`src/rtl/processor_status_register.sv`:
```
// -----------------------------------------------------------------------------
// processor_status_register
//
// Processor status register (P) for the cpu6502 core. Holds the C, Z, I, D,
// V and N flags. Each flag is loaded on the rising clock edge from the
// highest-priority active load strobe, or holds when none of its strobes is
// active. The formatted P byte is available both as a registered view (o_p,
// B bit reads 0) and as the byte to push onto the data bus (o_p_db, B bit
// taken from i_brk). A small two-state machine produces the interrupt mask
// seen by interrupt recognition. That mask lags CLI/SEI/PLP changes of I
// until the next instruction boundary, but follows interrupt entry at once.
//
// Ports
//   i_clk          core clock, rising edge
//   i_reset_n      asynchronous active-low reset
//   i_db[7:0]      internal data bus (flag source for loads, Z/N tests)
//   i_acr, i_avr   ALU carry / overflow outputs
//   i_ir5          instruction bit 5 (1 = SEx, 0 = CLx)
//   i_acr_c, i_db0_c, i_ir5_c    C <- ACR / DB[0] / IR5
//   i_dbz_z, i_db1_z             Z <- (DB==0) / DB[1]
//   i_1_i, i_db2_i, i_ir5_i      I <- 1 / DB[2] / IR5
//   i_db3_d, i_ir5_d             D <- DB[3] / IR5
//   i_avr_v, i_db6_v, i_0_v      V <- AVR / DB[6] / 0
//   i_db7_n                      N <- DB[7]
//   i_instr_done   last cycle of the current instruction
//   i_brk          B bit for the pushed byte
//   o_p[7:0]       {N,V,1,0,D,I,Z,C}
//   o_p_db[7:0]    {N,V,1,i_brk,D,I,Z,C}
//   o_irq_mask     I flag as seen by interrupt recognition
// -----------------------------------------------------------------------------
module processor_status_register (
    input  logic       i_clk,
    input  logic       i_reset_n,
    input  logic [7:0] i_db,
    input  logic       i_acr,
    input  logic       i_avr,
    input  logic       i_ir5,
    input  logic       i_acr_c,
    input  logic       i_db0_c,
    input  logic       i_ir5_c,
    input  logic       i_dbz_z,
    input  logic       i_db1_z,
    input  logic       i_1_i,
    input  logic       i_db2_i,
    input  logic       i_ir5_i,
    input  logic       i_db3_d,
    input  logic       i_ir5_d,
    input  logic       i_avr_v,
    input  logic       i_db6_v,
    input  logic       i_0_v,
    input  logic       i_db7_n,
    input  logic       i_instr_done,
    input  logic       i_brk,
    output logic [7:0] o_p,
    output logic [7:0] o_p_db,
    output logic       o_irq_mask
);

    localparam logic [0:0] TRACK = 1'b0;
    localparam logic [0:0] HOLD  = 1'b1;

    logic c_reg, c_next;
    logic z_reg, z_next;
    logic i_reg, i_next;
    logic d_reg, d_next;
    logic v_reg, v_next;
    logic n_reg, n_next;

    logic [0:0] state_reg, state_next;
    logic       mask_reg, mask_next;

    // I changed by an instruction (CLI/SEI/PLP) rather than interrupt entry;
    // such changes must not reach the mask until the instruction boundary.
    logic       i_soft_change;

    // ---------------------------------------------------------------------
    // Flag next-state: priority chains, hold when no strobe is active
    // ---------------------------------------------------------------------
    always_comb begin
        c_next = c_reg;
        if (i_acr_c)      c_next = i_acr;
        else if (i_db0_c) c_next = i_db[0];
        else if (i_ir5_c) c_next = i_ir5;

        z_next = z_reg;
        if (i_dbz_z)      z_next = (i_db == 8'h00);
        else if (i_db1_z) z_next = i_db[1];

        i_next = i_reg;
        if (i_1_i)        i_next = 1'b1;
        else if (i_db2_i) i_next = i_db[2];
        else if (i_ir5_i) i_next = i_ir5;

        d_next = d_reg;
        if (i_db3_d)      d_next = i_db[3];
        else if (i_ir5_d) d_next = i_ir5;

        v_next = v_reg;
        if (i_avr_v)      v_next = i_avr;
        else if (i_db6_v) v_next = i_db[6];
        else if (i_0_v)   v_next = 1'b0;

        n_next = n_reg;
        if (i_db7_n)      n_next = i_db[7];
    end

    assign i_soft_change = ~i_1_i & (i_db2_i | i_ir5_i) & (i_next != i_reg);

    // ---------------------------------------------------------------------
    // Interrupt mask state machine
    // ---------------------------------------------------------------------
    always_comb begin
        state_next = state_reg;
        mask_next  = mask_reg;
        if (i_1_i) begin
            // Interrupt entry: mask follows I on the same edge, from any state.
            state_next = TRACK;
            mask_next  = 1'b1;
        end else begin
            case (state_reg)
                TRACK: begin
                    if (i_soft_change) begin
                        state_next = HOLD;   // keep the old mask value
                    end else begin
                        mask_next  = i_reg;
                    end
                end
                HOLD: begin
                    if (i_instr_done) begin
                        mask_next = i_reg;
                        // A fresh change on the boundary edge starts a new delay.
                        if (!i_soft_change) begin
                            state_next = TRACK;
                        end
                    end
                end
                default: begin
                    state_next = TRACK;
                    mask_next  = i_reg;
                end
            endcase
        end
    end

    // ---------------------------------------------------------------------
    // State registers
    // ---------------------------------------------------------------------
    always_ff @(posedge i_clk or negedge i_reset_n) begin
        if (!i_reset_n) begin
            c_reg     <= 1'b0;
            z_reg     <= 1'b0;
            i_reg     <= 1'b1;
            d_reg     <= 1'b0;
            v_reg     <= 1'b0;
            n_reg     <= 1'b0;
            state_reg <= TRACK;
            mask_reg  <= 1'b1;
        end else begin
            c_reg     <= c_next;
            z_reg     <= z_next;
            i_reg     <= i_next;
            d_reg     <= d_next;
            v_reg     <= v_next;
            n_reg     <= n_next;
            state_reg <= state_next;
            mask_reg  <= mask_next;
        end
    end

    // ---------------------------------------------------------------------
    // Outputs: bit 5 always reads 1; B exists only in the pushed byte
    // ---------------------------------------------------------------------
    assign o_p        = {n_reg, v_reg, 1'b1, 1'b0,  d_reg, i_reg, z_reg, c_reg};
    assign o_p_db     = {n_reg, v_reg, 1'b1, i_brk, d_reg, i_reg, z_reg, c_reg};
    assign o_irq_mask = mask_reg;

endmodule
```
`config.mk`:
```
export PLATFORM = asap7
export DESIGN_NAME = processor_status_register
export DESIGN_NICKNAME = d
export VERILOG_FILES = /design/src/rtl/processor_status_register.sv
export SDC_FILE = /design/constraint.sdc
export NUM_CORES = 1
export LEC_CHECK = 0
export ABC_CLOCK_PERIOD_IN_PS = 130
export BUFFER_PORTS_ARGS = -buffer_cell BUFx4_ASAP7_75t_R
export CORE_UTILIZATION = 38
export CORNER = BC
export CTS_CLUSTER_DIAMETER = 5
export DETAILED_ROUTE_END_ITERATION = 8
export PLACE_DENSITY = 0.75
export SETUP_SLACK_MARGIN = 50.0
export SYNTH_ARGS = -nofsm -noshare
export SYNTH_HDL_FRONTEND = slang
export SYNTH_SLANG_ARGS = --single-unit
```
`constraint.sdc`:
```
# times in ps, capacitances in fF
create_clock -name i_clk -period 130 [get_ports i_clk]
set_clock_uncertainty 10 [all_clocks]
set_input_delay 6.5 -clock i_clk [delete_from_list [all_inputs] [get_ports i_clk]]
set_output_delay 6.5 -clock i_clk [all_outputs]
set_load 2 [all_outputs]
```
==> flow_summary.yaml, run 1 <==
status:
  status: "finished with violations"
  violations: "negative hold slack, negative setup slack"
min_path:
  worstHoldEndpoint: "state_reg"
  min_path_type: "input pin to register"
  hold_depth: 3
  min_from: "i_instr_done"
pwr:
  power.share.sequential: 0.304
  powerDensity_nw_per_um2: 18400
  pwr-share-clk: 0.207
  power_switching_uw: 92.0
  p_int_uw: 209
  swShare: 0.306
  peakVddDrop_uv: 6630
  comb_power_share: 0.489
  fin_total_pwr_uw: 301
  p_leak_uw: 0.00949
finish:
  syn_to_final_growth_pct: 85.8
  finalInstanceArea_sq_um: 16.4
  drive_gt1_frac: 0.635
  antenna_cells: 0
  final_util: 0.750
  nets: 179
  fillers: 110
placed_design:
  gp_congestion: 0.516
  portBuffers: 40
  dp_hpwl_microns: 183
  dpl_cell_area_sq_um: 13.2
route:
  postRouteAntennaNets: 0
  viasPerCell: 4.83
  wl_per_cell_microns: 1.25
  drt_pre_antenna_iters: 3
  drcViolationCount: 0
  drtIter0Drc: 20
  vias: 879
  drt-total-wl_microns: 228
timing:
  whs_ps: -5.61
  setup_viol: 4
  slew-limit-headroom: 0.904
  hold_violations: 1
  period_minus_slack_ps: 143
  fin_crit_sh: 1.10
  maxClockFrequency_mhz: 6980
  worstMarginPinSlew_ps: 30.8
  setup-tns-final_ps: -23.7
  final_critical_path_setup_slack_ps: -13.3
  rsz0062_at_grt: "true"
  slew_viol_final: 0
critical_path:
  crit_path_start_kind: "register"
  required_ps: 135
  r2r_end: "o_irq_mask"
  rr_worst_depth: 3
  critPathBufInv: 0
  r2r-start: "i_reg"
  cp.arrival_ps: 149
  cp-end-kind: "register"
  crit_cells: 3
  crit_family: "compound AO/OA/AOI/OAI gates"
  crit_fanout: 4
  slowest_delay_ps: 50
  cp_slowest_cell: "DFFASRHQNx1"
  crit_chain: "OA211x2 -> AOI211x1 -> OA222x2"
  r2r_setup_slack_ps: -13
  crit_type: "register to register"
cts:
  cts_tree: "built"
  clkSinkCount: 8
  htreeDepth: 1
  clk_path_buf_depth: 2
  cts_inserted_buffers: 3
  cts_root_buffer: "BUFx2"
  clk_pin_slew_ps: 12
  clock_latency_ps: 28
floorplanning:
  dieWidth_microns: 6.81
  num_rows: 17
  die_h_microns: 6.81
  die-area_sq_um: 46.4
  start_util: 0.404
  coreArea_sq_um: 21.8
  boundaryPins: 46
logic_synthesis:
  ys_types: 22
  yosysMostFrequentCell: "INVx1"
  yosysTopAreaCell: "DFFASRHQNx1"
  synth_seq_cells: 8
  syn_inst: 80
  syn_area_sq_um: 8.81
  yosysSeqAreaShare: 0.344
  synth_top_area_frac: 0.344
  synth.area.top_cells: "DFFASRHQNx1, BUFx2, INVx1, NAND2x1, OA211x2"
  synth_ff_type: "DFFASRHQNx1"
  yosysWarnings: 1
  avgSynthCellArea_sq_um: 0.110
  ys_async_sr_fraction: 1.00
  yosys-top-cells-count: "INVx1, BUFx2, DFFASRHQNx1, NAND2x1"
global_route:
  grt_max_degree: 9
  grt_pass1_vias: 1014
  grt_usage: 0.0697
  globalRouteOverflowTotal: 0
  grt_pass1_wl_microns: 388
run:
  cap_violations: 0
## kinds of logic after synthesis
kind of cell	synth area share
and+or+nand+nor	0.185
AOI/OAI and AO/OA	0.232
DFF	0.344
buffers and inverters	0.228
other	0.00993
## through the flow
stage	worst slack [ps]	std cells	hold slack, ps
2_1_floorplan	-8.93	89	-29.3
3_3_place_gp	-9.92	148	1.35
3_5_place_dp	-11.2	148	1.42
4_1_cts	-12.1	181	-5.33
5_1_grt	-17.0	182	-6.58
6_report	-13.3	182	-5.61
## worst max-delay path by stage
stage | end | from
2_1_floorplan | o_irq_mask | i_reg
3_3_place_gp | o_irq_mask | i_reg
3_5_place_dp | o_irq_mask | i_reg
4_1_cts | o_irq_mask | i_reg
5_1_grt | o_irq_mask | i_reg
6_report | o_irq_mask | i_reg
## final cells by class
type,count,area (sq um),share of cell area
inverters,19,0.919,0.0561
tie cells,11,0.481,0.0294
clock buffers,3,0.219,0.0134
repair buffers,72,7.04,0.430
well taps,34,0.991,0.0606
multi-input cells,35,3.67,0.225
flip-flops and latches,8,3.03,0.185
## power by group through the flow
stage / clock [uW] / sequential, uW / combinational [uW]
floorplan: 0 / 91.3 / 63.1
global placement: 0 / 91.9 / 109
detailed placement: 0 / 92.4 / 109
CTS: 63.0 / 90.4 / 139
global route: 67.1 / 91.9 / 153
finish: 62.4 / 91.4 / 147
## worst reg2reg max path, stage delays in order, from the launching register on
cell and delay (ps):
DFFASRHQNx1 50, OA211x2 35, AOI211x1 11, OA222x2 25
## metal layers
metal	GRT usage	vias up	wire length, microns
M7	0	-	0
M6	0.00150	0	0
M5	0.0429	2	22
M4	0.0429	26	25
M3	0.156	54	119
M2	0.0983	433	61
M1	-	364	-
## cell usage in the layout (no fill, tap or decap), drive strengths merged, types with 2 or more instances in the layout
| master | count |
|---|---|
| BUF | 75 |
| INV | 19 |
| TIEHI | 10 |
| NAND2 | 8 |
| DFFASRHQN | 8 |
| OA211 | 4 |
| OA21 | 4 |
| AO21 | 3 |
| OR2 | 2 |
| AOI21 | 2 |
| AOI211 | 2 |
| NOR2 | 2 |
| OR3 | 2 |
## timing repair
action	4_1_cts	5_1_grt
pin swaps	0	2
hold endpoints to repair	15	2
hold buffers	25	1
gates resized for setup	18	12
endpoints found under the setup margin	21	21
setup buffers	5	0
Power figures use the tool's default switching activity.
==> run 2, diff against run 1 <==
Settings changed: MAX_ROUTING_LAYER set to M5.
==> run 2 against run 1 <==
Effect of this change:
- final cell count down 1.1%
- clock power up 3%
- sequential cell count unchanged
- wire length down 0.88%
- the flow still finishes with violations (negative hold slack, negative setup slack)
- critical path depth unchanged
- maximum frequency down 0.39%
==> flow_summary.yaml, run 2 (synthesized netlist as in run 1, its figures left out) <==
route:
  drt-total-wl_microns: 226
  drtIter0Drc: 10
  viasPerCell: 4.96
  drt_pre_antenna_iters: 4
  vias: 892
  wl_per_cell_microns: 1.26
  drcViolationCount: 0
  postRouteAntennaNets: 0
pwr:
  p_leak_uw: 0.00917
  swShare: 0.311
  powerDensity_nw_per_um2: 18400
  peakVddDrop_uv: 7340
  p_int_uw: 204
  pwr-share-clk: 0.216
  power_switching_uw: 92.1
  comb_power_share: 0.477
  power.share.sequential: 0.306
finish:
  syn_to_final_growth_pct: 82.3
  drive_gt1_frac: 0.616
  antenna_cells: 0
  stdcell_count: 180
  nets: 177
  most-common-layout-cells: "BUFx2, BUFx4, INVx1"
  register_area_sq_um: 3.03
  fillers: 116
  multi_input_area_sq_um: 3.67
  final_common_cell: "BUFx2"
  finalInstanceArea_sq_um: 16.1
min_path:
  hold_depth: 3
  worstHoldEndpoint: "state_reg"
  min_from: "i_instr_done"
  min_path_type: "input pin to register"
placed_design:
  dp_cells: 148
  dp_hpwl_microns: 185
  dpl_cell_area_sq_um: 13.2
  gp_congestion: 0.530
  portBuffers: 40
floorplanning:
  boundaryPins: 46
  dieWidth_microns: 6.81
  coreArea_sq_um: 21.8
  die_h_microns: 6.81
  die-area_sq_um: 46.4
  num_rows: 17
  start_util: 0.404
critical_path:
  crit_path_start_kind: "register"
  crit_chain: "OA211x2 -> AOI211x1 -> OA222x2"
  r2r_setup_slack_ps: -14
  cp_slowest_cell: "DFFASRHQNx1"
  rr_worst_depth: 3
  crit_type: "register to register"
  r2r-start: "i_reg"
  slowest_delay_ps: 51
  cp.arrival_ps: 149
  crit_fanout: 4
  critPathBufInv: 0
  r2r_end: "o_irq_mask"
  crit_family: "compound AO/OA/AOI/OAI gates"
  cp-end-kind: "register"
  required_ps: 135
timing:
  slew-limit-headroom: 0.901
  rsz0062_at_grt: "true"
  slew_viol_final: 0
  worstMarginPinSlew_ps: 31.6
  hold_violations: 1
  fin_crit_sh: 1.11
  period_minus_slack_ps: 144
  setup-tns-final_ps: -27.2
  maxClockFrequency_mhz: 6950
  final_critical_path_setup_slack_ps: -13.9
  setup_viol: 4
  whs_ps: -5.34
global_route:
  globalRouteOverflowTotal: 0
  grt_max_degree: 9
  grt_pass1_vias: 983
  grt_usage: 0.0852
  grt_pass1_wl_microns: 365
status:
  status: "finished with violations"
  violations: "negative hold slack, negative setup slack"
cts:
  clk_path_buf_depth: 2
  cts_inserted_buffers: 3
  clock_latency_ps: 28
  ctsHoldBuffers: 25
  htreeDepth: 1
  clkSinkCount: 8
  cts_tree: "built"
  clk_pin_slew_ps: 12
  cts_root_buffer: "BUFx2"
run:
  cap_violations: 0
## run 2: cell types whose count changed in the layout (fill, tap and decap cells not counted), sizes merged
| cell | delta |
|---|---|
| BUF | -2 |
## run 2: power groups by stage
stage                     combinational (uW)  clock [uW]  sequential (uW)
after global placement                   109           0             91.9
final                                    141        64.0             90.7
after floorplan                         63.1           0             91.3
after global routing                     147        67.0             91.2
after CTS                                138        64.7             90.2
after detailed placement                 110           0             92.3
## run 2: worst max-delay path by stage
stage,from,end,depth (start not counted)
after floorplan,i_reg,o_irq_mask,4
after global placement,i_reg,o_irq_mask,3
after detailed placement,i_reg,o_irq_mask,3
after CTS,i_reg,o_irq_mask,3
after global routing,i_reg,o_irq_mask,3
final,i_reg,o_irq_mask,3
## run 2: through the flow
stage          setup WS (ps)  power [uW]  utilization
2_1_floorplan          -8.93         154            -
3_3_place_gp           -9.94         200        0.605
3_5_place_dp           -11.9         202        0.605
4_1_cts                -12.8         293        0.729
5_1_grt                -17.9         305        0.736
6_report               -13.9         296        0.736
## run 2: routing by layer
layer | vias up | wire length, microns | global-route usage
M7 | - | 0 | -
M6 | 0 | 0 | -
M5 | 0 | 26 | 0.0468
M4 | 28 | 24 | 0.0315
M3 | 64 | 116 | 0.148
M2 | 440 | 59 | 0.0938
M1 | 360 | - | -
## run 2: cell type report
cell class,instances,area share
clock buffer,3,0.0136
tap,34,0.0618
tie,11,0.0300
multi-input combinational,35,0.229
sequential,8,0.189
timing repair buffer,70,0.421
inverter,19,0.0554
## run 2: timing repair
| item | CTS | global route |
|---|---|---|
| pin swaps | 1 | 1 |
| gates resized for setup | 18 | 6 |
| setup buffers | 4 | 0 |
| endpoints found under the hold margin | 15 | 1 |
| setup endpoints to repair | 21 | 21 |
## run 2: tightest hold or removal path: cells and delay by family
family | cells | cell delay, ps
and+or+nand+nor | 1 | 16
buffers and inverters | 1 | 14
AOI/OAI and AO/OA | 1 | 7
==> run 3, diff against run 2 <==
Settings changed: ABC_AREA set to 1, CAP_MARGIN set to 10, CORE_UTILIZATION 38 to 39, PLACE_DENSITY 0.75 to 0.76.
==> run 3 against run 2 <==
Effect of this change:
- the run ends with negative setup slack unresolved
- worst hold slack gained 6.5 ps
- utilization grew 3.3 points
- register-to-register slack got worse by 16 ps
- final cell count up 5.0%
- wire length grew 9.3%
- critical path type unchanged
- critical endpoint unchanged
==> flow_summary.yaml, run 3 <==
logic_synthesis:
  syn_inst: 84
  yosysSeqAreaShare: 0.327
  avgSynthCellArea_sq_um: 0.110
  syn_area_sq_um: 9.27
  synth_top_area_frac: 0.327
  yosysWarnings: 1
  yosysMostFrequentCell: "INVx1"
  yosys-top-cells-count: "INVx1, BUFx2, NAND2x1, DFFASRHQNx1, OA21x2"
  synth_ff_type: "DFFASRHQNx1"
  ys_types: 19
  synth.area.top_cells: "DFFASRHQNx1, BUFx2, NAND2x1, INVx1, OA21x2"
  synth_seq_cells: 8
  ys_async_sr_fraction: 1.00
  yosysTopAreaCell: "DFFASRHQNx1"
timing:
  maxClockFrequency_mhz: 6250
  slew_viol_final: 0
  period_minus_slack_ps: 160
  hold_violations: 0
  rsz0062_at_grt: "true"
  setup_viol: 4
  fin_crit_sh: 1.23
  whs_ps: 1.16
  final_critical_path_setup_slack_ps: -30.0
  worstMarginPinSlew_ps: 42.7
  slew-limit-headroom: 0.866
route:
  drt-total-wl_microns: 247
  drtIter0Drc: 9
  drcViolationCount: 0
  vias: 905
  drt-m2-wl_microns: 74
  drt_pre_antenna_iters: 2
  wl_m4_microns: 12
  route.m3.wl_microns: 132
  wl_per_cell_microns: 1.31
  postRouteAntennaNets: 0
  viasPerCell: 4.79
global_route:
  grt_pass1_vias: 1007
  grt_max_degree: 9
  grt_pass1_wl_microns: 426
  grt_usage: 0.0916
  globalRouteOverflowTotal: 0
status:
  status: "finished with violations"
  violations: "negative setup slack"
min_path:
  min_path_type: "input pin to register"
run:
  cap_violations: 0
critical_path:
  crit_top_cell: "OAI21x1"
  cp.arrival_ps: 165
  crit_path_start_kind: "register"
  crit_type: "register to register"
  cp_slowest_cell: "DFFASRHQNx1"
  crit_family: "flip-flops"
  crit_fanout: 3
  slowest_delay_ps: 57
  cp-end-kind: "register"
  critPathBufInv: 1
  required_ps: 135
  crit_chain: "INVx5 -> OAI21x1 -> OAI21x1 -> XOR2x2 -> AOI21x1 -> OAI21x1 -> NAND2x1"
cts:
  clk_path_buf_depth: 2
  clock_latency_ps: 27
  cts_tree: "built"
  clkSinkCount: 8
  htreeDepth: 1
  clk_pin_slew_ps: 11
  cts_root_buffer: "BUFx2"
  cts_inserted_buffers: 3
pwr:
  powerDensity_nw_per_um2: 19100
  peakVddDrop_uv: 6880
  p_leak_uw: 0.00958
floorplanning:
  dieWidth_microns: 6.88
  coreArea_sq_um: 22.1
  num_rows: 17
  boundaryPins: 46
  die_h_microns: 6.88
  die-area_sq_um: 47.3
  start_util: 0.420
placed_design:
  place_ws_ps: -30.8
  dp_hpwl_microns: 187
  portBuffers: 40
  dp_cells: 159
  gp_congestion: 0.522
finish:
  drive_gt1_frac: 0.606
  stdcell_count: 189
  multi_input_area_sq_um: 4.07
  antenna_cells: 0
  nets: 186
  most-common-layout-cells: "BUFx4, BUFx2, INVx1"
  syn_to_final_growth_pct: 82.9
  fillers: 124
  final_common_cell: "BUFx4"
  register_area_sq_um: 3.03
==> run 3: cell types whose count changed in the layout (fill, tap and decap cells not counted), moves of 2 or more <==
cell / change
OA211x2: -3
BUFx4f: -2
OA21x2: +3
AOI21x1: +4
AOI211x1: -2
BUFx3: +6
OAI21x1: +5
INVx1: -2
BUFx4: +2
==> run 3: worst reg2reg max path: stages, from the launching register on <==
cell and delay, ps:
DFFASRHQNx1 57, INVx5 10, OAI21x1 8, OAI21x1 15, XOR2x2 23, AOI21x1 9
OAI21x1 8, NAND2x1 8
==> run 3: power by group <==
part | total (uW) | internal, uW | switching [uW] | leakage, uW
clock | 63.6 | 31.0 | 32.7 | 0.000130
sequential | 92.8 | 86.0 | 6.82 | 0.000943
combinational | 167 | 101 | 66.4 | 0.00850
total | 324 | 218 | 106 | 0.00958
==> run 3: final timing paths <==
check	startpoint	to	slack [ps]	depth (start not counted)
max in group asynchronous	i_reset_n	i_reg	81	4
min	i_db0_c	c_reg	1	3
min reg2reg	state_reg	o_irq_mask	44	3
max	i_reg	o_irq_mask	-30	7
max reg2reg	i_reg	o_irq_mask	-30	7
min in group asynchronous	i_reset_n	n_reg	5	4
==> run 3: area by class of cell <==
cell class | instances | share of cell area
clock buffer | 3 | 0.0129
inverter | 19 | 0.0576
multi-input combinational | 39 | 0.240
sequential | 8 | 0.179
tap | 34 | 0.0585
tie | 11 | 0.0284
timing repair buffer | 75 | 0.424
==> run 3: what timing repair did <==
| item | CTS | global route |
|---|---|---|
| setup buffers | 2 | 1 |
| hold buffers | 24 | 0 |
| pin swaps | 2 | 1 |
| setup endpoints to repair | 21 | 21 |
| gates resized for setup | 17 | 6 |
| endpoints found under the hold margin | 14 | 0 |
==> run 3: per-stage QoR <==
stage | total power [uW] | utilization | instance area (sq um) | TNS [ps]
after floorplan | 170 | - | 9.72 | -50.2
after global placement | 227 | 0.647 | 14.3 | -47.8
after detailed placement | 229 | 0.647 | 14.3 | -51.3
after CTS | 317 | 0.758 | 16.7 | -84.4
after global routing | 335 | 0.769 | 17.0 | -98.2
final | 324 | 0.769 | 17.0 | -82.7
==> run 3: cells by family after synthesis <==
kind of cell / synth area share
other: 0.00943
and+or+nand+nor: 0.145
xor gates and xnor gates: 0.0173
AOI/OAI and AO/OA: 0.277
DFF: 0.327
buffers and inverters: 0.225
==> run 3: per-layer routing <==
layer  vias to the layer above  track usage  share of wire
M3                          65        0.154           0.53
M1                         377            -              -
M4                          30       0.0154          0.049
M2                         433        0.116           0.30
M7                           -            -              0
M6                           0            -              0
M5                           0       0.0578           0.11
